This design was run with modified .lib files in place of the original ASAP7 PDK's. Gate delays, capacitances and power were changed (see the excerpt below), so these are not the results of the original ASAP7. The PDK's .lef, .gds and wire RC files are unchanged.

File: src/rtl/ifetch_queue_pkg.sv
// Shared fetch-side constants and the queue entry layout for ifetch_queue.
package ifetch_queue_pkg;

  localparam logic [31:0] NOP_INSTR        = 32'h0000_0013;
  localparam logic [31:0] RESET_PC_DEFAULT = 32'h0000_0000;

  typedef struct packed {
    logic [31:0] instr;
    logic [31:0] pc;
    logic [31:0] pc4;
  } fetch_entry_t;

  localparam int ENTRY_W = $bits(fetch_entry_t);

endpackage

File: src/rtl/ifq_fifo.sv
// Circular FIFO with synchronous clear; count disambiguates full from empty.
module ifq_fifo #(
  parameter int WIDTH = 96,
  parameter int DEPTH = 4
) (
  input  logic                     clk,
  input  logic                     reset,
  input  logic                     clear,
  input  logic                     push,
  input  logic [WIDTH-1:0]         din,
  input  logic                     pop,
  output logic [WIDTH-1:0]         dout,
  output logic                     full,
  output logic                     empty,
  output logic [$clog2(DEPTH):0]   count
);

  localparam int PW = $clog2(DEPTH);
  localparam int CW = PW + 1;

  logic [WIDTH-1:0] mem [DEPTH];
  logic [PW-1:0]    wr_ptr;
  logic [PW-1:0]    rd_ptr;
  logic             do_push;
  logic             do_pop;

  assign full    = (count == CW'(DEPTH));
  assign empty   = (count == '0);
  assign do_push = push && (!full || pop);
  assign do_pop  = pop && !empty;
  assign dout    = mem[rd_ptr];

  // Pointers wrap naturally because DEPTH is a power of two.
  always_ff @(posedge clk) begin
    if (!reset || clear) begin
      wr_ptr <= '0;
      rd_ptr <= '0;
      count  <= '0;
    end else begin
      if (do_push) wr_ptr <= wr_ptr + 1'b1;
      if (do_pop)  rd_ptr <= rd_ptr + 1'b1;
      case ({do_push, do_pop})
        2'b10:   count <= count + 1'b1;
        2'b01:   count <= count - 1'b1;
        default: count <= count;
      endcase
    end
  end

  always_ff @(posedge clk) begin
    if (do_push) mem[wr_ptr] <= din;
  end

endmodule

File: src/rtl/ifetch_queue.sv
// Instruction fetch front end: credit-limited memory issue, in-order response
// capture into a small queue, and redirect handling with stale-response drops.
module ifetch_queue
  import ifetch_queue_pkg::*;
#(
  parameter int          DEPTH    = 4,
  parameter int          MAX_OUT  = 2,
  parameter logic [31:0] RESET_PC = RESET_PC_DEFAULT
) (
  input  logic        clk,
  input  logic        reset,
  input  logic        RedirectE,
  input  logic [31:0] PCTargetE,
  output logic        IReq,
  output logic [31:0] IAddr,
  input  logic        IRValid,
  input  logic [31:0] IRData,
  output logic        ValidF,
  input  logic        ReadyD,
  output logic [31:0] InstrF,
  output logic [31:0] PCF,
  output logic [31:0] PCPlus4F
);

  localparam int CW = $clog2(DEPTH) + 1;

  logic [31:0]   fetch_pc;
  logic [31:0]   resp_pc;
  logic [31:0]   hold_pc;
  logic [31:0]   hold_pc4;
  logic [31:0]   target;
  logic [CW-1:0] outstanding;
  logic [CW-1:0] drop_cnt;
  logic [CW-1:0] occupancy;
  logic [CW:0]   inflight;
  logic          resp_any;
  logic          drop_resp;
  logic          push;
  logic          pop;
  logic          fifo_full;
  logic          fifo_empty;
  fetch_entry_t  push_entry;
  fetch_entry_t  head;

  assign target    = PCTargetE & ~32'h3;
  assign inflight  = {1'b0, occupancy} + {1'b0, outstanding};
  assign resp_any  = IRValid && (outstanding != '0);
  assign drop_resp = resp_any && (drop_cnt != '0);
  assign push      = resp_any && (drop_cnt == '0) && !RedirectE;
  assign pop       = ValidF && ReadyD && !RedirectE;

  // Credit rule: queued plus in-flight never exceeds the queue, so no overflow.
  assign IReq  = reset && !RedirectE && !fifo_full
              && (outstanding < CW'(MAX_OUT))
              && (inflight < (CW+1)'(DEPTH));
  assign IAddr = fetch_pc;

  assign push_entry.instr = IRData;
  assign push_entry.pc    = resp_pc;
  assign push_entry.pc4   = resp_pc + 32'd4;

  ifq_fifo #(
    .WIDTH (ENTRY_W),
    .DEPTH (DEPTH)
  ) u_fifo (
    .clk   (clk),
    .reset (reset),
    .clear (RedirectE),
    .push  (push),
    .din   (push_entry),
    .pop   (pop),
    .dout  (head),
    .full  (fifo_full),
    .empty (fifo_empty),
    .count (occupancy)
  );

  assign ValidF   = !fifo_empty;
  assign InstrF   = fifo_empty ? NOP_INSTR : head.instr;
  assign PCF      = fifo_empty ? hold_pc   : head.pc;
  assign PCPlus4F = fifo_empty ? hold_pc4  : head.pc4;

  // resp_pc names the address of the next response that will be kept.
  always_ff @(posedge clk) begin
    if (!reset) begin
      fetch_pc    <= RESET_PC;
      resp_pc     <= RESET_PC;
      outstanding <= '0;
      drop_cnt    <= '0;
      hold_pc     <= '0;
      hold_pc4    <= '0;
    end else begin
      case ({IReq, resp_any})
        2'b10:   outstanding <= outstanding + 1'b1;
        2'b01:   outstanding <= outstanding - 1'b1;
        default: outstanding <= outstanding;
      endcase
      if (RedirectE) begin
        fetch_pc <= target;
        resp_pc  <= target;
        drop_cnt <= outstanding - CW'(resp_any);
      end else begin
        if (IReq)      fetch_pc <= fetch_pc + 32'd4;
        if (push)      resp_pc  <= resp_pc + 32'd4;
        if (drop_resp) drop_cnt <= drop_cnt - 1'b1;
      end
      if (!fifo_empty) begin
        hold_pc  <= head.pc;
        hold_pc4 <= head.pc4;
      end
    end
  end

endmodule

File: config.mk
export PLATFORM = asap7
export DESIGN_NAME = ifetch_queue
export DESIGN_NICKNAME = d
export VERILOG_FILES = /design/src/rtl/ifetch_queue_pkg.sv /design/src/rtl/ifq_fifo.sv /design/src/rtl/ifetch_queue.sv
export SDC_FILE = /design/constraint.sdc
export NUM_CORES = 1
export LEC_CHECK = 0
export ABC_AREA = 1
export BC_NLDM_LIB_FILES = /design/modified/asap7sc7p5t_AO_RVT_FF_nldm_211120.lib /design/modified/asap7sc7p5t_INVBUF_RVT_FF_nldm_220122.lib /design/modified/asap7sc7p5t_OA_RVT_FF_nldm_211120.lib /design/modified/asap7sc7p5t_SIMPLE_RVT_FF_nldm_211120.lib /design/modified/asap7sc7p5t_SEQ_RVT_FF_nldm_220123.lib
export BUFFER_PORTS_ARGS = -buffer_cell BUFx4_ASAP7_75t_R
export CORE_MARGIN = 2.5
export CORE_UTILIZATION = 55
export CORNER = BC
export CTS_CLUSTER_DIAMETER = 50
export CTS_CLUSTER_SIZE = 16
export DETAILED_ROUTE_END_ITERATION = 10
export GPL_TIMING_DRIVEN = 0
export PLACE_DENSITY = 0.76
export SYNTH_ARGS = -nofsm -noshare
export SYNTH_HDL_FRONTEND = slang
export SYNTH_SLANG_ARGS = --single-unit
export TNS_END_PERCENT = 30
File: constraint.sdc
# times in ps, capacitances in fF
create_clock -name clk -period 290 [get_ports clk]
set_input_delay 14.5 -clock clk [delete_from_list [all_inputs] [get_ports clk]]
set_output_delay 14.5 -clock clk [all_outputs]
set_load 2 [all_outputs]
File: asap7_excerpts/config.mk
# From asap7/config.mk (excerpt)
# The design's config.mk overrides what is set with ?=.
export DONT_USE_CELLS          = *x1p*_ASAP7* *xp*_ASAP7*
export DONT_USE_CELLS          += SDF* ICG*
export MIN_ROUTING_LAYER       ?= M2
export MIN_CLK_ROUTING_LAYER   ?= M4
export MAX_ROUTING_LAYER       ?= M7
File: asap7_excerpts/tech.lef
# From asap7/lef/asap7_tech_1x_201209.lef (excerpt)
LAYER M1
  TYPE ROUTING ;
  DIRECTION VERTICAL ;
  PITCH 0.036 ;
  WIDTH 0.018 ;
END M1
LAYER M2
  TYPE ROUTING ;
  DIRECTION HORIZONTAL ;
  WIDTH 0.018 ;
  PITCH 0.045 0.036 ;
END M2
LAYER M3
  TYPE ROUTING ;
  DIRECTION VERTICAL ;
  PITCH 0.036 ;
  WIDTH 0.018 ;
END M3
LAYER M4
  TYPE ROUTING ;
  DIRECTION HORIZONTAL ;
  PITCH 0.048 ;
  WIDTH 0.024 ;
END M4
LAYER M5
  TYPE ROUTING ;
  DIRECTION VERTICAL ;
  PITCH 0.048 ;
  WIDTH 0.024 ;
END M5
LAYER M6
  TYPE ROUTING ;
  DIRECTION HORIZONTAL ;
  PITCH 0.064 ;
  WIDTH 0.032 ;
END M6
LAYER M7
  TYPE ROUTING ;
  DIRECTION VERTICAL ;
  PITCH 0.064 ;
  WIDTH 0.032 ;
  TYPE ROUTING ;
  DIRECTION VERTICAL ;
END M7
# From asap7/lef/asap7sc7p5t_28_R_1x_220121a.lef (excerpt)
SITE asap7sc7p5t
  CLASS CORE ;
  SIZE 0.054 BY 0.270 ;
END asap7sc7p5t
File: asap7_excerpts/setRC.tcl
# From asap7/setRC.tcl (excerpt)
# Resistance in kohm and capacitance in fF, per um of wire. Final timing uses extracted values instead.
set_layer_rc -layer M2 -resistance 4.62311E-02 -capacitance 1.84542E-01
set_layer_rc -layer M3 -resistance 3.63251E-02 -capacitance 1.53955E-01
set_layer_rc -layer M4 -resistance 2.03083E-02 -capacitance 1.89434E-01
set_layer_rc -layer M5 -resistance 1.93005E-02 -capacitance 1.71593E-01
set_layer_rc -layer M6 -resistance 1.18619E-02 -capacitance 1.76146E-01
set_layer_rc -layer M7 -resistance 1.25311E-02 -capacitance 1.47030E-01
set_wire_rc -signal -resistance 3.23151E-02 -capacitance 1.73323E-01
set_wire_rc -clock -resistance 5.13971E-02 -capacitance 1.44549E-01
File: asap7_excerpts/modified/cells.lib
/* Modified .lib (not the original ASAP7 values) */
/* Excerpt of the modified library that the flow read. It holds, for a selection of cell families,
   the type with the most total area after synthesis of the first run. It also covers part of the
   worst setup path after layout of the first run. Delay tables are given for some arcs of that
   path, cut to the rows and columns near its slews and loads. Of an arc's conditions, only those
   that set its delay on the path are kept. Further tables are examples, with their first few index
   points only. All files have the units and conditions of the first. Other cells, attributes and
   tables are omitted. */
/* /design/modified/asap7sc7p5t_AO_RVT_FF_nldm_211120.lib (modified) */
library (asap7sc7p5t_AO_RVT_FF_nldm_211120) {
  delay_model : table_lookup;
  capacitive_load_unit (1,ff);
  leakage_power_unit : "1pW";
  time_unit : "1ps";
  voltage_unit : "1V";
  input_threshold_pct_fall : 50;
  input_threshold_pct_rise : 50;
  nom_voltage : 0.77;
  output_threshold_pct_fall : 50;
  output_threshold_pct_rise : 50;
  slew_lower_threshold_pct_fall : 10;
  slew_lower_threshold_pct_rise : 10;
  slew_upper_threshold_pct_fall : 90;
  slew_upper_threshold_pct_rise : 90;
  lu_table_template (delay_template_7x7_x1) {
    variable_1 : input_net_transition;
    variable_2 : total_output_net_capacitance;
  }
  power_lut_template (power_template_7x7_x1) {
    variable_1 : input_transition_time;
    variable_2 : total_output_net_capacitance;
  }
  cell (AOI21x1_ASAP7_75t_R) {
    area : 0.11664;
    leakage_power () {
      value : 180.975;
    }
    pin (Y) {
      direction : output;
      function : "(!A1 * !B) + (!A2 * !B)";
      timing () {
        related_pin : "A1";
        timing_sense : negative_unate;
        timing_type : combinational;
        cell_rise (delay_template_7x7_x1) {
          index_1 ("5, 10");
          index_2 ("0.36, 0.72");
          values ( \
            "5.84878, 6.86428", \
            "6.77018, 7.89911" \
          );
        }
      }
      internal_power () {
        related_pin : "B";
        when : "(!A1 * !A2)";
        rise_power (power_template_7x7_x1) {
          index_1 ("5, 10, 20");
          index_2 ("0.36, 0.72, 1.44");
          values ( \
            "0.302064, 0.306511, 0.311133", \
            "0.296981, 0.299448, 0.3038", \
            "0.300928, 0.301811, 0.303395" \
          );
        }
      }
    }
    pin (A1) {
      direction : input;
      capacitance : 1.27698;
    }
    pin (A2) {
      direction : input;
      capacitance : 1.12246;
    }
    pin (B) {
      direction : input;
      capacitance : 1.27887;
    }
  }
}
/* /design/modified/asap7sc7p5t_INVBUF_RVT_FF_nldm_220122.lib (modified) */
library (asap7sc7p5t_INVBUF_RVT_FF_nldm_211120) {
  lu_table_template (delay_template_7x7_x1) {
    variable_1 : input_net_transition;
    variable_2 : total_output_net_capacitance;
  }
  cell (BUFx2_ASAP7_75t_R) {
    area : 0.0729;
    leakage_power () {
      value : 148.733;
    }
    pin (Y) {
      direction : output;
      function : "A";
      timing () {
        related_pin : "A";
        timing_sense : positive_unate;
        timing_type : combinational;
        cell_rise (delay_template_7x7_x1) {
          index_1 ("5, 10, 20, 40, 80");
          index_2 ("5.76, 11.52, 23.04");
          values ( \
            "15.3975, 21.6055, 33.8094", \
            "16.6284, 22.8353, 35.0358", \
            "18.7947, 25.0007, 37.2099", \
            "21.8326, 28.0978, 40.3123", \
            "25.8434, 32.0622, 44.351" \
          );
        }
      }
    }
    pin (A) {
      direction : input;
      capacitance : 0.623205;
    }
  }
  cell (BUFx4_ASAP7_75t_R) {
    area : 0.10206;
    pin (Y) {
      direction : output;
      function : "A";
      timing () {
        related_pin : "A";
        timing_sense : positive_unate;
        timing_type : combinational;
        cell_fall (delay_template_7x7_x1) {
          index_1 ("5, 10");
          index_2 ("2.88, 5.76");
          values ( \
            "15.1578, 17.2099", \
            "16.3623, 18.452" \
          );
        }
      }
    }
    pin (A) {
      direction : input;
      capacitance : 0.628523;
    }
  }
  cell (INVx1_ASAP7_75t_R) {
    area : 0.04374;
    leakage_power () {
      value : 66.537;
    }
    pin (Y) {
      direction : output;
      function : "!A";
      timing () {
        related_pin : "A";
        timing_sense : negative_unate;
        timing_type : combinational;
        cell_rise (delay_template_7x7_x1) {
          index_1 ("5, 10, 20");
          index_2 ("0.72, 1.44");
          values ( \
            "4.63325, 6.39499", \
            "5.95176, 7.89517", \
            "7.81771, 10.3991" \
          );
        }
      }
    }
    pin (A) {
      direction : input;
      capacitance : 0.526461;
    }
  }
}
/* /design/modified/asap7sc7p5t_OA_RVT_FF_nldm_211120.lib (modified) */
library (asap7sc7p5t_OA_RVT_FF_nldm_211120) {
  lu_table_template (delay_template_7x7_x1) {
    variable_1 : input_net_transition;
    variable_2 : total_output_net_capacitance;
  }
  cell (OA211x2_ASAP7_75t_R) {
    area : 0.11664;
    leakage_power () {
      value : 176.891;
    }
    pin (Y) {
      direction : output;
      function : "(A1 * B * C) + (A2 * B * C)";
      timing () {
        related_pin : "B";
        timing_sense : positive_unate;
        timing_type : combinational;
        when : "(A1 * A2 * C)";
        cell_fall (delay_template_7x7_x1) {
          index_1 ("10, 20");
          index_2 ("1.44, 2.88");
          values ( \
            "32.0423, 35.4355", \
            "35.733, 39.131" \
          );
        }
      }
    }
    pin (A1) {
      direction : input;
      capacitance : 0.611518;
    }
    pin (A2) {
      direction : input;
      capacitance : 0.644573;
    }
    pin (B) {
      direction : input;
      capacitance : 0.493829;
    }
    pin (C) {
      direction : input;
      capacitance : 0.505405;
    }
  }
  cell (OA21x2_ASAP7_75t_R) {
    area : 0.10206;
    pin (Y) {
      direction : output;
      function : "(A1 * B) + (A2 * B)";
      timing () {
        related_pin : "A2";
        timing_sense : positive_unate;
        timing_type : combinational;
        cell_fall (delay_template_7x7_x1) {
          index_1 ("10, 20");
          index_2 ("1.44, 2.88, 5.76");
          values ( \
            "21.5797, 24.4518, 29.3133", \
            "25.1196, 28.0056, 32.856" \
          );
        }
      }
    }
    pin (A1) {
      direction : input;
      capacitance : 0.698743;
    }
    pin (A2) {
      direction : input;
      capacitance : 0.732794;
    }
    pin (B) {
      direction : input;
      capacitance : 0.719043;
    }
  }
}
/* /design/modified/asap7sc7p5t_SIMPLE_RVT_FF_nldm_211120.lib (modified) */
library (asap7sc7p5t_SIMPLE_RVT_FF_nldm_250407) {
  lu_table_template (delay_template_7x7) {
    variable_1 : input_net_transition;
    variable_2 : total_output_net_capacitance;
  }
  power_lut_template (power_template_7x7) {
    variable_1 : input_transition_time;
    variable_2 : total_output_net_capacitance;
  }
  cell (AND2x2_ASAP7_75t_R) {
    area : 0.08748;
    cell_leakage_power : 107.84;
    leakage_power () {
      value : 107.84;
    }
    pin (Y) {
      direction : output;
      function : "(A * B)";
      timing () {
        related_pin : "A";
        timing_sense : positive_unate;
        timing_type : combinational;
        cell_rise (delay_template_7x7) {
          index_1 ("5, 10, 20");
          index_2 ("1.44, 2.88");
          values ( \
            "16.419, 19.2304", \
            "17.5149, 20.3236", \
            "19.4708, 22.2944" \
          );
        }
      }
    }
    pin (A) {
      direction : input;
      capacitance : 0.492008;
    }
    pin (B) {
      direction : input;
      capacitance : 0.502;
    }
  }
  cell (NAND2x1_ASAP7_75t_R) {
    area : 0.08748;
    cell_leakage_power : 97.8506;
    leakage_power () {
      value : 97.8506;
    }
    pin (Y) {
      direction : output;
      function : "(!A) + (!B)";
      timing () {
        related_pin : "B";
        timing_sense : negative_unate;
        timing_type : combinational;
        cell_fall (delay_template_7x7) {
          index_1 ("20, 40, 80");
          index_2 ("0.72, 1.44, 2.88");
          values ( \
            "9.10703, 12.05, 16.7268", \
            "10.9068, 14.8563, 21.0425", \
            "12.6958, 17.7981, 26.0955" \
          );
        }
      }
    }
    pin (A) {
      direction : input;
      capacitance : 1.26241;
    }
    pin (B) {
      direction : input;
      capacitance : 1.26424;
    }
  }
  cell (NOR2x1_ASAP7_75t_R) {
    area : 0.08748;
    cell_leakage_power : 87.1585;
    leakage_power () {
      value : 87.1585;
    }
    pin (Y) {
      direction : output;
      function : "(!A * !B)";
      timing () {
        related_pin : "A";
        timing_sense : negative_unate;
        timing_type : combinational;
        cell_rise (delay_template_7x7) {
          index_1 ("5, 10, 20");
          index_2 ("0.72, 1.44");
          values ( \
            "5.62883, 7.19599", \
            "6.63989, 8.25707", \
            "7.94246, 9.87059" \
          );
        }
      }
      internal_power () {
        related_pin : "B";
        rise_power (power_template_7x7) {
          index_1 ("5, 10");
          index_2 ("0.72, 1.44, 2.88");
          values ( \
            "0.576949, 0.590283, 0.601006", \
            "0.562125, 0.573182, 0.587754" \
          );
        }
      }
    }
    pin (A) {
      direction : input;
      capacitance : 1.10033;
    }
    pin (B) {
      direction : input;
      capacitance : 1.11523;
    }
  }
  cell (OR4x1_ASAP7_75t_R) {
    area : 0.10206;
    cell_leakage_power : 163.213;
    leakage_power () {
      value : 163.213;
    }
    pin (Y) {
      direction : output;
      function : "(A) + (B) + (C) + (D)";
      timing () {
        related_pin : "A";
        timing_sense : positive_unate;
        timing_type : combinational;
        cell_rise (delay_template_7x7) {
          index_1 ("5, 10, 20");
          index_2 ("0.72, 1.44, 2.88");
          values ( \
            "10.0691, 12.1481, 16.0471", \
            "11.5078, 13.5893, 17.4997", \
            "13.491, 15.614, 19.5577" \
          );
        }
      }
    }
    pin (A) {
      direction : input;
      capacitance : 0.591237;
    }
    pin (B) {
      direction : input;
      capacitance : 0.552281;
    }
    pin (C) {
      direction : input;
      capacitance : 0.551101;
    }
    pin (D) {
      direction : input;
      capacitance : 0.567399;
    }
  }
  cell (TIELOx1_ASAP7_75t_R) {
    area : 0.04374;
    cell_leakage_power : 3.29924;
    leakage_power () {
      value : 3.29924;
    }
    pin (L) {
      direction : output;
      function : "0";
    }
  }
  cell (XOR2x2_ASAP7_75t_R) {
    area : 0.16038;
    cell_leakage_power : 309.131;
    leakage_power () {
      value : 309.131;
    }
    pin (Y) {
      direction : output;
      function : "(A * !B) + (!A * B)";
      timing () {
        related_pin : "A";
        timing_sense : non_unate;
        timing_type : combinational;
        cell_rise (delay_template_7x7) {
          index_1 ("5, 10, 20");
          index_2 ("1.44, 2.88");
          values ( \
            "24.175, 26.8806", \
            "25.7107, 28.4206", \
            "28.3813, 31.0935" \
          );
        }
      }
    }
    pin (A) {
      direction : input;
      capacitance : 0.926118;
    }
    pin (B) {
      direction : input;
      capacitance : 1.00602;
    }
  }
}
/* /design/modified/asap7sc7p5t_SEQ_RVT_FF_nldm_220123.lib (modified) */
library (asap7sc7p5t_SEQ_RVT_FF_nldm_220123) {
  lu_table_template (delay_template_7x7) {
    variable_1 : input_net_transition;
    variable_2 : total_output_net_capacitance;
  }
  power_lut_template (passive_power_template_7x1) {
    variable_1 : input_transition_time;
  }
  cell (DFFHQNx1_ASAP7_75t_R) {
    area : 0.2916;
    leakage_power () {
      value : 260.708;
    }
    pin (QN) {
      direction : output;
      function : "IQN";
      timing () {
        related_pin : "CLK";
        timing_sense : non_unate;
        timing_type : rising_edge;
        cell_rise (delay_template_7x7) {
          index_1 ("5, 10");
          index_2 ("0.72, 1.44");
          values ( \
            "24.6411, 27.0729", \
            "25.7893, 28.1921" \
          );
        }
      }
    }
    pin (CLK) {
      direction : input;
      capacitance : 0.589871;
      internal_power () {
        when : "(!D * !QN)";
        fall_power (passive_power_template_7x1) {
          index_1 ("5, 10, 20");
          values ( \
            "0.554753, 0.550275, 0.54629" \
          );
        }
      }
    }
    pin (D) {
      direction : input;
      capacitance : 0.702125;
    }
    ff (IQN,IQNN) {
      clocked_on : "CLK";
      next_state : "!D";
    }
  }
}
Results with the modified .lib:
# After elaboration in Yosys (flattened, before gate mapping)
# Memories as Yosys holds them, arrays and structs flattened. A register that Yosys moved wholly into a read port is not among the register bits.
# Cells that the tools add are included.
classes:
  reduce_logical: 28
  order_cmp: 2
  bitwise: 1
  eq_ne: 5
  add_sub_neg: 11
  n_mux: 15
ops:
  columns: ["operator", "count"]
  rows:
  - ["2-to-1 mux 32 bit", 7]
  - ["adder 32 x 3 -> 32 bit (second input constant)", 2]
  - ["logical AND 1 bit", 12]
  - ["case mux 3 bit (2 select lines)", 2]
  - ["nonzero test 2 bit", 5]
  - ["subtractor 3 x 1 -> 3 bit (second input constant)", 3]
  - ["adder 3 x 1 -> 3 bit (second input constant)", 2]
  - ["zero test 3 bit", 2]
  - ["2-to-1 mux 3 bit", 2]
  - ["nonzero test 3 bit", 2]
  - ["adder 2 x 1 -> 2 bit (second input constant)", 2]
  - ["adder 3 x 3 -> 4 bit", 1]
  - ["equality test 2 x 1 -> 1 bit (second input constant)", 2]
  - ["equality test 2 bit (second input constant)", 2]
  - ["zero test 1 bit", 4]
  - ["less-than comparator 4 x 3 -> 1 bit (second input constant)", 1]
  - ["2-to-1 mux 2 bit", 2]
  - ["equality test 3 bit (second input constant)", 1]
  - ["less-than comparator 3 x 2 -> 1 bit (second input constant)", 1]
  - ["subtractor 3 x 1 -> 3 bit", 1]
  - ["logical OR 1 bit", 2]
  - ["2-to-1 mux 1 bit", 2]
  - ["OR reduction 2 bit", 1]
  - ["inverter 1 bit", 1]
totals:
  out_inout_bits: 130
  n_memories: 1
  regBits: 141
  ram_bits: 384
  wordCells: 74
memory_table:
  columns: ["memory", "words", "word_bits", "rd", "rd_ports_with_merged_regs", "wr", "line", "source"]
  rows:
  - ["u_fifo.mem", 4, 96, 1, 1, 1, "ifq_fifo.sv:21", "logic [WIDTH-1:0] mem [DEPTH];"]

# Depth between registers and ports, before layout
# Gate-level depths: netlist of the first run.
depth:
  word_depth: 8
  ltp_mapped: 13
  mapped_depth_nobuf: 12

# By module
# Synthesis of the first run repeated with hierarchy kept, for this count alone.
hier_totals:
  hier_cells: 3229
  hier_area_um2: 393.529
modules_own_cells:
  columns: ["mod", "seq_area_each_um2", "instances", "area_each_um2", "cells_each"]
  rows:
  - ["ifq_fifo", 114.599, 1, 265.779, 2064]
  - ["ifetch_queue", 37.908, 1, 127.750, 1165]

# Worst setup path before layout of the first run
# No wires, ideal clock.
synth_path:
  kind: "register to register"
  startpoint: "register outstanding[1]"
  endpoint: "memory u_fifo.mem[0][58]"
  arrival_ps: 183.4
  t_required_ps: 279.0
  setup_slack_ps: 95.6
  path_stages_with_launch: 12
  setup_ps: 11.0
  path_cell_list: "DFFHQNx1 -> INVx3 -> NOR2x1 -> AOI21x1 -> NAND2x2 -> NOR2x2 -> NAND2x2 -> INVx4 -> BUFx6f -> BUFx6f -> NOR2x1 -> AO21x2"
synth_between:
  elab_chain_cells: 7
synth_lines:
  columns: ["element", "line", "source"]
  rows:
  - ["start, declared", "ifetch_queue.sv:32", "logic [CW-1:0] outstanding;"]
  - ["start signal, assigned", "ifetch_queue.sv:94", "2'b10: outstanding <= outstanding + 1'b1;"]
  - ["start signal, assigned", "ifetch_queue.sv:95", "2'b01: outstanding <= outstanding - 1'b1;"]
  - ["start signal, assigned", "ifetch_queue.sv:96", "default: outstanding <= outstanding;"]
  - ["nonzero test 3 bit", "ifetch_queue.sv:47", "assign resp_any = IRValid && (outstanding != '0);"]
  - ["logical AND 1 bit", "ifetch_queue.sv:47", null]
  - ["logical AND 1 bit (2 in series)", "ifetch_queue.sv:49", "assign push = resp_any && (drop_cnt == '0) && !RedirectE;"]
  - ["logical AND 1 bit", "ifq_fifo.sv:29", "assign do_push = push && (!full || pop);"]
  - ["2-to-1 mux 1 bit", "ifq_fifo.sv:51", "if (do_push) mem[wr_ptr] <= din;"]
  - ["2-to-1 mux 1 bit (not written as such)", "ifq_fifo.sv:51", null]
  - ["end, declared", "ifq_fifo.sv:21", null]
# Every way passes these cells.

# The excerpt's cells in the synthesized netlist of the first run
synth_cells_by_type:
  columns: ["cell", "count", "total_area_um2"]
  rows:
  - ["DFFHQNx1", 507, 147.841]
  - ["NOR2x1", 575, 50.301]
  - ["AOI21x1", 272, 31.726]
  - ["INVx1", 478, 20.908]
  - ["OA211x2", 171, 19.945]
  - ["NAND2x1", 217, 18.983]
  - ["AND2x2", 176, 15.396]
  - ["BUFx2", 145, 10.570]
  - ["OA21x2", 87, 8.879]
  - ["XOR2x2", 26, 4.170]
  - ["OR4x1", 2, 0.204]
  - ["TIELOx1", 1, 0.044]
  - ["types not in the excerpt (23)", 465, 46.087]
  - ["all cells", 3122, 375.056]

# Slew, load and delay along the final worst setup path of the first run
# Extracted parasitics: loads include the wires, and delays are computed at the effective capacitance, not at the whole load.
layout_path_start:
  kind: "register to output"
  launch_clk_at_ps: 57.7
layout_path_arcs:
  columns: ["cell", "pins", "edge_in_out", "input_wire_delay_ps", "input_transition_ps", "load_cap_fF", "arc_delay_ps", "t_out_ps"]
  rows:
  - ["DFFHQNx1", "CLK -> QN", "rise -> rise", 0.0, 9.4, 0.64, 25.4, 83.1]
  - ["BUFx2", "A -> Y", "rise -> rise", 0.0, 8.6, 6.23, 16.4, 99.5]
  - ["BUFx2", "A -> Y", "rise -> rise", 1.0, 18.2, 12.92, 24.8, 125.3]
  - ["BUFx2", "A -> Y", "rise -> rise", 1.4, 35.6, 10.62, 25.8, 152.4]
  - ["BUFx2", "A -> Y", "rise -> rise", 1.2, 29.6, 14.32, 27.6, 181.2]
  - ["NAND2x1", "B -> Y", "rise -> fall", 3.7, 40.7, 0.62, 10.4, 195.4]
  - ["OA211x2", "B -> Y", "fall -> fall", 0.1, 14.1, 1.65, 33.9, 229.4]
  - ["OA21x2", "A2 -> Y", "fall -> fall", 0.4, 13.9, 0.64, 21.4, 251.1]
  - ["BUFx4", "A -> Y", "fall -> fall", 0.0, 7.2, 2.35, 15.2, 266.4]
layout_capture:
  arrival_ps: 266.7
  t_required_ps: 275.5
  setup_slack_ps: 8.8

Results with the modified .lib:
==> metrics.log, run 1 <==
INFO  metric synth_simple_gate_area_share = 25.70%
INFO  metric synthesis.area_per_instance = 0.1201 sq um
INFO  metric yosys_register_bits = 507
INFO  metric synth-seq-area-share = 39.42%
INFO  metric grt_first_pass_wirelength = 14110 microns
INFO  metric headroom_to_the_max_slew_limit = 78.78%
INFO  metric fmax = 3.557 GHz
INFO  metric most-common-layout-cells = 575 x NOR2x1, 506 x DFFHQNx1, 478 x INVx1
INFO  metric worstRegToRegCells = 11
INFO  metric timing.final.crit_share = 96.95%
INFO  metric finalWeightedCongestion = 0.6071
INFO  metric crit_required = 276 ps
INFO  metric end_point_of_the_critical_path = InstrF[23]
INFO  metric grt_remaining_overflow = 0
INFO  metric end_kind = output port
INFO  metric synthXorXnorAreaFrac = 1.155%
INFO  metric period_minus_slack = 281.2 ps
INFO  metric r2r_slack = 48 ps
INFO  metric cellLeakagePower = 502.5 nW
INFO  metric synth_cells = 3122
INFO  metric pin_count_of_the_biggest_net_entering_global_routing = 20
INFO  metric design.final.nets = 3606
INFO  metric clock-sinks = 507
INFO  metric status = completed
INFO  metric number_of_library_cell_types_mapped_by_synthesis = 35
INFO  metric die-area = 968.0 sq um
INFO  metric powerDensity = 16350 nW/um^2
INFO  metric synth-compound-area-share = 23.82%
INFO  metric tritoncts_buffers = 37
INFO  metric vias = 27390
INFO  metric reg2reg_from = outstanding[1]
INFO  metric synthTopCellsByArea = DFFHQNx1 39%, NOR2x1 13%, AOI21x1 8.5%
INFO  metric num_rows = 95
INFO  metric maxCapViolations = 0
INFO  metric wire_length_after_detailed_routing = 9439 microns
INFO  metric critPathArrivalTime = 267 ps
INFO  metric grt_usage = 11.44%
INFO  metric clock_tree.htree_level_count = 2
INFO  metric final_core_util = 64.02%
INFO  metric setup.worst_path.start_class = flip-flop
INFO  metric yosys.area.top_type_share = 39.42%
INFO  metric die_x = 31.11 microns
INFO  metric floorplan.initialDensity = 56.18%
INFO  metric drive_gt1_share = 32.01%
INFO  metric layout.cells.most_common = NOR2x1
INFO  metric synth-adder-area-share = 0%
INFO  metric vias_in_the_first_global_route = 25110
INFO  metric ir_worst_vdd = 6.677 mV
INFO  metric timing.rr.end = u_fifo.mem[2][68]
INFO  metric io_buffer_count = 193
INFO  metric max-clock-path-buffers = 3
INFO  metric core_region_area = 667.6 sq um
INFO  metric min_path_type = input port to flip-flop
INFO  metric syn_to_final_growth = 13.96%
INFO  metric fillers = 3509
INFO  metric timing.setup.critical_path_class = flip-flop to output port
INFO  metric synth.yosys.warnings = 1
INFO  metric grt_setup_unrepaired = false
INFO  metric combined_area_of_all_synthesized_cells = 375.1 sq um
INFO  metric synth_comb_area_leader = simple AND/OR/NAND/NOR gates
INFO  metric die-height = 31.11 microns
INFO  metric post_drt_via_cell_ratio = 7.251
INFO  metric ctsRootBufferMaster = BUFx8
INFO  metric clock-skew-final = 7.228 ps
INFO  metric drt_pre_antenna_iters = 4
INFO  metric route.detailed.wl_per_inst = 2.499 microns
INFO  metric hold_violations = 0
INFO  metric finalSetupTns = 0 ps
INFO  metric insertion_delay = 59 ps
INFO  metric min_delay_path_depth = 5
INFO  metric post-synth-top-area-cell = DFFHQNx1
INFO  metric num_io_pins = 199
INFO  metric setup_viol = 0
INFO  metric clk_transition_reported_paths = 9 ps
INFO  metric worst_pin_slew = 67.90 ps
INFO  metric antenna_cells = 0
INFO  metric dr.first_iter.drc_count = 564
INFO  metric detail-route-antenna-nets = 0
INFO  metric detailedPlacementHpwl = 7186 microns
INFO  metric drc = 0
INFO  metric maxSlewViolCount = 0
INFO  metric critical_path_peak_fanout = 10
INFO  metric cts_tree = built
==> worst min-delay path by stage <==
stage / to / start
floorplan: u_fifo.mem[0][95] / IRData[31]
finish: resp_pc[17] / PCTargetE[17]
detailed placement: u_fifo.mem[1][34] / u_fifo.mem[1][34]
CTS: resp_pc[6] / PCTargetE[6]
global route: resp_pc[12] / reset
global placement: u_fifo.mem[1][34] / u_fifo.mem[1][34]
==> kinds of logic (layout without fill, tap and decap cells) <==
| logic type | after synthesis | in the layout |
|---|---|---|
| other | 1 | 2 |
| buffers and inverters | 683 | 1099 |
| flip-flops | 507 | 507 |
| XOR/XNOR | 27 | 27 |
| AO/OA/AOI/OAI | 838 | 838 |
| AND/OR/NAND/NOR | 1066 | 1066 |
==> report_power, final <==
part | switching (mW) | internal, mW | total, mW
Clock | 1.05 | 1.05 | 2.10
Combinational | 0.951 | 1.06 | 2.01
Sequential | 0.328 | 2.55 | 2.87
==> flip-flops by register name, indices dropped and copies added, names as in the netlist, named ones only <==
signal and flops:
u_fifo.rd_ptr 2, u_fifo.mem 368, u_fifo.count 3, resp_pc 30
IAddr 30, drop_cnt 3, outstanding 3, hold_pc4 32
hold_pc 32, u_fifo.wr_ptr 2
==> area by class of cell <==
cell class | instances | area, sq um | share of cell area (%)
multi-input cells | 1931 | 190.1 | 44.47
clock inverters | 2 | 0.4957 | 0.1160
flip-flops and latches | 507 | 147.9 | 34.59
clock buffers | 39 | 11.78 | 2.756
plain buffers | 197 | 15.75 | 3.684
tie cells | 2 | 0.08748 | 0.02047
repair buffers | 376 | 33.05 | 7.734
inverters | 485 | 21.39 | 5.004
well taps | 238 | 6.940 | 1.624
==> metal layers <==
metal  up-vias  share of wire [%]  GRT usage [%]  wire length [microns]
M2       14880                 36          25.34                   3369
M4         196                 11          3.146                   1075
M5           0                2.4          1.881                    222
M6           0                  0              0                      0
M1       10630                  -              -                      -
M7           -                  0              0                      0
M3        1681                 51          24.76                   4771
==> cell usage after synthesis (all sizes together) <==
cell type and number:
AND2 177, AND3 48, AND4 2, AO21 287, AO22 2, AO221 3, AOI21 272, AOI211 5
AOI22 2, AOI221 2, BUF 198, DFFHQN 507, INV 485, NAND2 222, NOR2 578, NOR3 35
OA21 87, OA211 171, OAI21 7, OR2 1, OR3 1, OR4 2, TIELO 1, XNOR2 1
XOR2 26
==> critical path: stages, from the launching register on <==
cell	delay (ps)
DFFHQNx1	25
BUFx2	16
BUFx2	25
BUFx2	26
BUFx2	28
NAND2x1	10
OA211x2	34
OA21x2	21
BUFx4	15
==> timing repair <==
action	CTS	global route
endpoints found under the hold margin	182	0
hold buffers	182	0
endpoints found under the setup margin	29	20
resized for setup	2	4
setup buffers	0	1
pin swaps	0	1
==> per-stage QoR <==
step                      instances  instance area, sq um  hold slack [ps]  total power, mW  setup slack (ps)
after global placement         3554                 401.7            27.84            4.841             54.03
after floorplan                3123                 375.1            20.40            4.515             95.62
after CTS                      3776                 427.2           0.1546            6.991            0.5721
final                          3777                 427.4            3.831            6.986             8.844
after global routing           3777                 427.4            1.488            7.166             1.017
after detailed placement       3554                 401.7            27.97            4.871             51.78
Power figures use the tool's default switching activity.
==> inputs of run 2 (changes only) <==
- ABC_AREA: 1 -> not set
Results with the modified .lib:
==> metrics.log, run 2 <==
INFO  metric status = completed
INFO  metric setup_viol = 0
INFO  metric number_of_library_cell_types_mapped_by_synthesis = 39
INFO  metric min_delay_path_depth = 4
INFO  metric detailedPlacementHpwl = 6910 microns
INFO  metric route.detailed.wl_per_inst = 2.740 microns
INFO  metric combined_area_of_all_synthesized_cells = 349.1 sq um
INFO  metric synthTopCellsByArea = DFFHQNx1 42%, NAND2x1 8.4%, OA21x2 7.6%
INFO  metric fillers = 3191
INFO  metric die-height = 30.19 microns
INFO  metric end_kind = output port
INFO  metric worstRegToRegCells = 9
INFO  metric final_core_util = 64.38%
INFO  metric yosys.area.top_type_share = 42.35%
INFO  metric drc = 0
INFO  metric largest_register_ff_count = 368
INFO  metric die_x = 30.19 microns
INFO  metric timing.setup.critical_path_class = flip-flop to output port
INFO  metric clock_tree.htree_level_count = 2
INFO  metric post-synth-top-area-cell = DFFHQNx1
INFO  metric setup.worst_path.start_class = flip-flop
INFO  metric yosys_register_bits = 507
INFO  metric headroom_to_the_max_slew_limit = 78.96%
INFO  metric core_region_area = 623.7 sq um
INFO  metric synthesis.area_per_instance = 0.1250 sq um
INFO  metric drive_gt1_share = 41.65%
INFO  metric ys_async_sr_fraction = 0%
INFO  metric worst_pin_slew = 67.31 ps
INFO  metric maxCapViolations = 0
INFO  metric r2r_slack = 25 ps
INFO  metric grt_usage = 12.00%
INFO  metric routed-wl-m4 = 1370 microns
INFO  metric vias_in_the_first_global_route = 23860
INFO  metric pin_count_of_the_biggest_net_entering_global_routing = 17
INFO  metric critical_path_peak_fanout = 10
INFO  metric synth.most_common_cell = DFFHQNx1
INFO  metric clk_transition_reported_paths = 11 ps
INFO  metric tritoncts_buffers = 37
INFO  metric clock-skew-final = 7.460 ps
INFO  metric num_rows = 92
INFO  metric detail-route-antenna-nets = 0
INFO  metric footprint_of_the_multi_input_gates = 170.9 sq um
INFO  metric clock-sinks = 507
INFO  metric syn_to_final_growth = 15.03%
INFO  metric most-common-layout-cells = 507 x DFFHQNx1, 386 x BUFx2, 337 x NAND2x1
INFO  metric finalWeightedCongestion = 0.6003
INFO  metric top_register = u_fifo.mem
INFO  metric hold_violations = 0
INFO  metric end_point_of_the_critical_path = InstrF[17]
INFO  metric synth_cells = 2793
INFO  metric drt_pre_antenna_iters = 4
INFO  metric grt_setup_unrepaired = true
INFO  metric timing.rr.end = u_fifo.mem[1][80]
INFO  metric antenna_cells = 0
INFO  metric commonest_register_cell_after_synthesis = DFFHQNx1
INFO  metric postLayoutSetupSlackWorst = 4.395 ps
INFO  metric total_routed_wire_length_on_the_m2_layer = 3296 microns
INFO  metric grt_remaining_overflow = 0
INFO  metric design.final.nets = 3285
INFO  metric cts_tree = built
INFO  metric timing.final.crit_share = 98.48%
INFO  metric max-clock-path-buffers = 3
INFO  metric ir_worst_vdd = 6.374 mV
INFO  metric floorplan.initialDensity = 55.97%
INFO  metric maxSlewViolCount = 0
INFO  metric place_worst_setup_slack = 43.30 ps
INFO  metric vias = 27050
INFO  metric num_io_pins = 199
INFO  metric io_buffer_count = 194
INFO  metric ff_latch_area = 147.8 sq um
INFO  metric total_setup_buffers_inserted_after_cts = 0
INFO  metric min_path_type = input port to flip-flop
INFO  metric wire_length_after_detailed_routing = 9449 microns
INFO  metric post_drt_via_cell_ratio = 7.845
INFO  metric dr_wl_m3 = 4503 microns
INFO  metric synth-seq-area-share = 42.35%
INFO  metric fmax = 3.501 GHz
INFO  metric crit_required = 276 ps
INFO  metric ctsRootBufferMaster = BUFx8
INFO  metric layout.cells.most_common = DFFHQNx1
INFO  metric dr.first_iter.drc_count = 551
INFO  metric critPathArrivalTime = 271 ps
INFO  metric die-area = 911.6 sq um
INFO  metric period_minus_slack = 285.6 ps
INFO  metric most_numerous_cell_types_in_the_synthesized_netlist = 507 x DFFHQNx1, 337 x NAND2x1, 312 x INVx1
INFO  metric grt_first_pass_wirelength = 13790 microns
INFO  metric reg_top3 = u_fifo.mem: 368 flops, hold_pc4: 32 flops, hold_pc: 32 flops
INFO  metric synth.yosys.warnings = 1
INFO  metric cellLeakagePower = 483.4 nW
INFO  metric insertion_delay = 60 ps
INFO  metric powerDensity = 16250 nW/um^2
INFO  metric reg2reg_from = outstanding[2]
run 2: changes by cell type in the layout (fill, tap and decap cells not counted), moves of 64 or more:
| cell | previous run | this run |
|---|---|---|
| NOR2x1 | 575 | 169 |
| OA21x2 | 87 | 259 |
| OR3x1 | 1 | 101 |
| NAND2x1 | 217 | 337 |
| AOI21x1 | 272 | 31 |
| INVx1 | 478 | 311 |
| BUFx2 | 322 | 386 |
run 2: critical path, stage by stage (launching register included):
cell and delay, ps:
DFFHQNx1 25, BUFx2 19, BUFx2 25, BUFx2 23, BUFx2 29, NAND2x1 13, OA211x2 34, OA21x2 20
BUFx4 15
run 2: stage by stage:
stage,total power [mW],setup TNS (ps),hold slack (ps),cells,instance area [sq um]
2_1_floorplan,4.130,0,19.45,2794,349.1
3_3_place_gp,4.401,0,27.72,3219,375.7
3_5_place_dp,4.426,0,28.05,3219,375.7
4_1_cts,6.515,0,0.02830,3448,401.5
5_1_grt,6.681,-0.3742,1.045,3448,401.6
6_report,6.524,0,3.721,3448,401.6
run 2: worst min-delay path by stage:
stage	slack (ps)	from	to
after CTS	0.03	PCTargetE[2]	IAddr[2]
after global placement	28	u_fifo.mem[1][34]	u_fifo.mem[1][34]
final	4	PCTargetE[9]	IAddr[9]
after global routing	1	PCTargetE[15]	IAddr[15]
after detailed placement	28	u_fifo.mem[3][34]	u_fifo.mem[3][34]
after floorplan	19	PCTargetE[17]	resp_pc[17]
run 2: kinds of logic (layout without fill, tap and decap cells):
| kind of cell | after synthesis | in the layout | share of synthesized area, % |
|---|---|---|---|
| buf+inv | 534 | 957 | 8.683 |
| compound gates | 815 | 815 | 24.36 |
| flops | 507 | 507 | 42.35 |
| simple gates | 906 | 906 | 23.22 |
| xor+xnor | 30 | 30 | 1.382 |
| other cells | 1 | 2 | 0.01253 |
run 2: timing repair:
action / in CTS / in global routing
hold endpoints to repair: 184 / 0
hold buffers: 189 / 0
endpoints found under the setup margin: 30 / 17
gates resized for setup: 3 / 4
gates cloned: 0 / 0
run 2: final cells by class:
| type | instances | share of cell area, % |
|---|---|---|
| multi-input cells | 1751 | 42.56 |
| flip-flops and latches | 507 | 36.82 |
| clock inverters | 3 | 0.2178 |
| clock buffers | 37 | 2.774 |
| tie cells | 2 | 0.02178 |
| plain buffers | 222 | 4.172 |
| inverters | 312 | 3.402 |
| well taps | 231 | 1.677 |
| repair buffers | 383 | 8.361 |
run 2: metal layers:
layer | global-route usage (%) | up-vias | part of all wire, %
M7 | 0 | - | 0
M6 | 0 | 0 | 0.042
M5 | 2.078 | 6 | 2.9
M4 | 4.323 | 248 | 14
M3 | 24.57 | 2138 | 48
M2 | 27.26 | 14590 | 35
M1 | - | 10070 | -
run 2: report_power, final:
part | total (mW) | leakage [nW] | switching, mW | internal (mW)
Combinational | 1.69 | 333 | 0.694 | 0.991
Sequential | 2.79 | 130 | 0.306 | 2.48
Clock | 2.05 | 20.1 | 1.05 | 1.00
Total | 6.52 | 483 | 2.05 | 4.47
==> inputs of run 3 (changes only) <==
- PLACE_DENSITY: 0.76 -> 0.78
- SKIP_LAST_GASP: not set -> 1
Results with the modified .lib:
==> metrics.log, run 3 (synthesis gave the netlist of run 2 again) <==
INFO  metric drc = 0
INFO  metric max-clock-path-buffers = 3
INFO  metric grt_remaining_overflow = 0
INFO  metric io_buffer_count = 194
INFO  metric fmax = 3.506 GHz
INFO  metric finalSetupTns = 0 ps
INFO  metric dr.first_iter.drc_count = 675
INFO  metric post_layout_nonfiller_instances = 3449
INFO  metric grt_first_pass_wirelength = 13770 microns
INFO  metric reg_top3 = u_fifo.mem: 368 flops, hold_pc4: 32 flops, hold_pc: 32 flops
INFO  metric pin_count_of_the_biggest_net_entering_global_routing = 17
INFO  metric postLayoutSetupSlackWorst = 4.801 ps
INFO  metric num_io_pins = 199
INFO  metric netSwitchingFraction = 31.40%
INFO  metric syn_to_final_growth = 15.19%
INFO  metric vias = 27000
INFO  metric finalWeightedCongestion = 0.6018
INFO  metric ff_latch_area = 147.8 sq um
INFO  metric critPathArrivalTime = 271 ps
INFO  metric status = completed
INFO  metric die_x = 30.19 microns
INFO  metric powerDensity = 16380 nW/um^2
INFO  metric combinational_power_share = 25.7%
INFO  metric detail-route-antenna-nets = 0
INFO  metric internal_power = 4.519 mW
INFO  metric place_worst_setup_slack = 42.09 ps
INFO  metric ir_worst_vdd = 6.432 mV
INFO  metric wire_length_after_detailed_routing = 9390 microns
INFO  metric headroom_to_the_max_slew_limit = 79.54%
INFO  metric route.detailed.wl_per_inst = 2.723 microns
INFO  metric core_region_area = 623.7 sq um
INFO  metric cts_tree = built
INFO  metric largest_register_ff_count = 368
INFO  metric antenna_cells = 0
INFO  metric die-height = 30.19 microns
INFO  metric drive_gt1_share = 41.67%
INFO  metric maxSlewViolCount = 0
INFO  metric fillers = 3074
INFO  metric clock_tree.htree_level_count = 2
INFO  metric end_kind = output port
INFO  metric hold-worst-slack = 2.770 ps
INFO  metric clk_transition_reported_paths = 13 ps
INFO  metric floorplan.initialDensity = 55.97%
INFO  metric layout.cells.most_common = DFFHQNx1
INFO  metric design.final.nets = 3285
INFO  metric post_drt_via_cell_ratio = 7.827
INFO  metric ctsRootBufferMaster = BUFx8
INFO  metric vias_in_the_first_global_route = 24060
INFO  metric worst_pin_slew = 65.48 ps
INFO  metric min_path_type = input port to flip-flop
INFO  metric drt_pre_antenna_iters = 5
INFO  metric timing.final.crit_share = 98.34%
INFO  metric crit_required = 276 ps
INFO  metric hold_violations = 0
INFO  metric most-common-layout-cells = 507 x DFFHQNx1, 385 x BUFx2, 337 x NAND2x1
INFO  metric clock-sinks = 507
INFO  metric cellLeakagePower = 484.2 nW
INFO  metric switchingPower = 2.068 mW
INFO  metric maxCapViolations = 0
INFO  metric clock_power_share = 32.0%
INFO  metric setup.worst_path.start_class = flip-flop
INFO  metric timing.setup.critical_path_class = flip-flop to output port
INFO  metric tritoncts_buffers = 37
INFO  metric place.detailed.instances = 3219
INFO  metric top_register = u_fifo.mem
INFO  metric power_frac_seq = 42.3%
INFO  metric num_rows = 92
INFO  metric setup_viol = 0
INFO  metric clock-skew-final = 7.392 ps
INFO  metric grt_usage = 11.95%
INFO  metric detailedPlacementHpwl = 6888 microns
INFO  metric footprint_of_the_multi_input_gates = 170.9 sq um
INFO  metric total_setup_buffers_inserted_after_cts = 0
INFO  metric critical_path_peak_fanout = 10
INFO  metric die-area = 911.6 sq um
INFO  metric grt_setup_unrepaired = true
INFO  metric period_minus_slack = 285.2 ps
INFO  metric insertion_delay = 60 ps
run 3: stage by stage:
step	util, %	power [mW]	area, sq um
2_1_floorplan	-	4.130	349.1
3_3_place_gp	60.23	4.400	375.7
3_5_place_dp	60.23	4.424	375.7
4_1_cts	64.44	6.576	401.9
5_1_grt	64.47	6.736	402.1
6_report	64.47	6.587	402.1
run 3: final cells by class:
type | count | area share, %
sequential | 507 | 36.76
multi-input combinational | 1751 | 42.50
tie | 2 | 0.02175
inverter | 312 | 3.397
clock buffer | 38 | 2.850
clock inverter | 3 | 0.2755
buffer | 222 | 4.169
tap | 231 | 1.675
timing repair buffer | 383 | 8.350
run 3: path summary, 6_finish.rpt:
kind                          start                end  slack (ps)  cells past startpoint
setup reg to reg     outstanding[2]  u_fifo.mem[1][72]          30                      9
hold / removal        PCTargetE[20]          IAddr[20]           3                      4
setup / recovery          flip-flop         InstrF[15]           5                      8
hold reg to reg   u_fifo.mem[3][34]  u_fifo.mem[3][34]          28                      1
run 3: routing by layer:
metal | wire length, microns | vias up | GRT usage [%] | share of wire (%)
M2 | 3244 | 14480 | 27.35 | 35
M7 | 3 | - | 0 | 0.032
M3 | 4458 | 2199 | 24.43 | 47
M1 | - | 10070 | - | -
M5 | 303 | 6 | 2.388 | 3.2
M6 | 2 | 2 | 0 | 0.021
M4 | 1378 | 237 | 3.814 | 15
run 3: power groups by stage:
stage / Combinational [mW] / Clock (mW) / Sequential (mW)
after floorplan: 1.32 / 0 / 2.81
after global placement: 1.57 / 0 / 2.83
after detailed placement: 1.59 / 0 / 2.84
after CTS: 1.68 / 2.10 / 2.79
after global routing: 1.76 / 2.18 / 2.80
final: 1.69 / 2.11 / 2.79
run 3: worst max-delay path, stage by stage (launching register included):
cell,delay [ps]
DFFHQNx1,25
BUFx2,20
BUFx2,24
BUFx2,23
BUFx2,29
NAND2x1,10
OA211x2,32
OA21x2,21
BUFx4,15
run 3: what timing repair did:
item / in CTS / in global routing
gates resized for setup: 2 / 6
hold buffers: 187 / 2
endpoints found under the setup margin: 29 / 29
hold endpoints to repair: 183 / 2
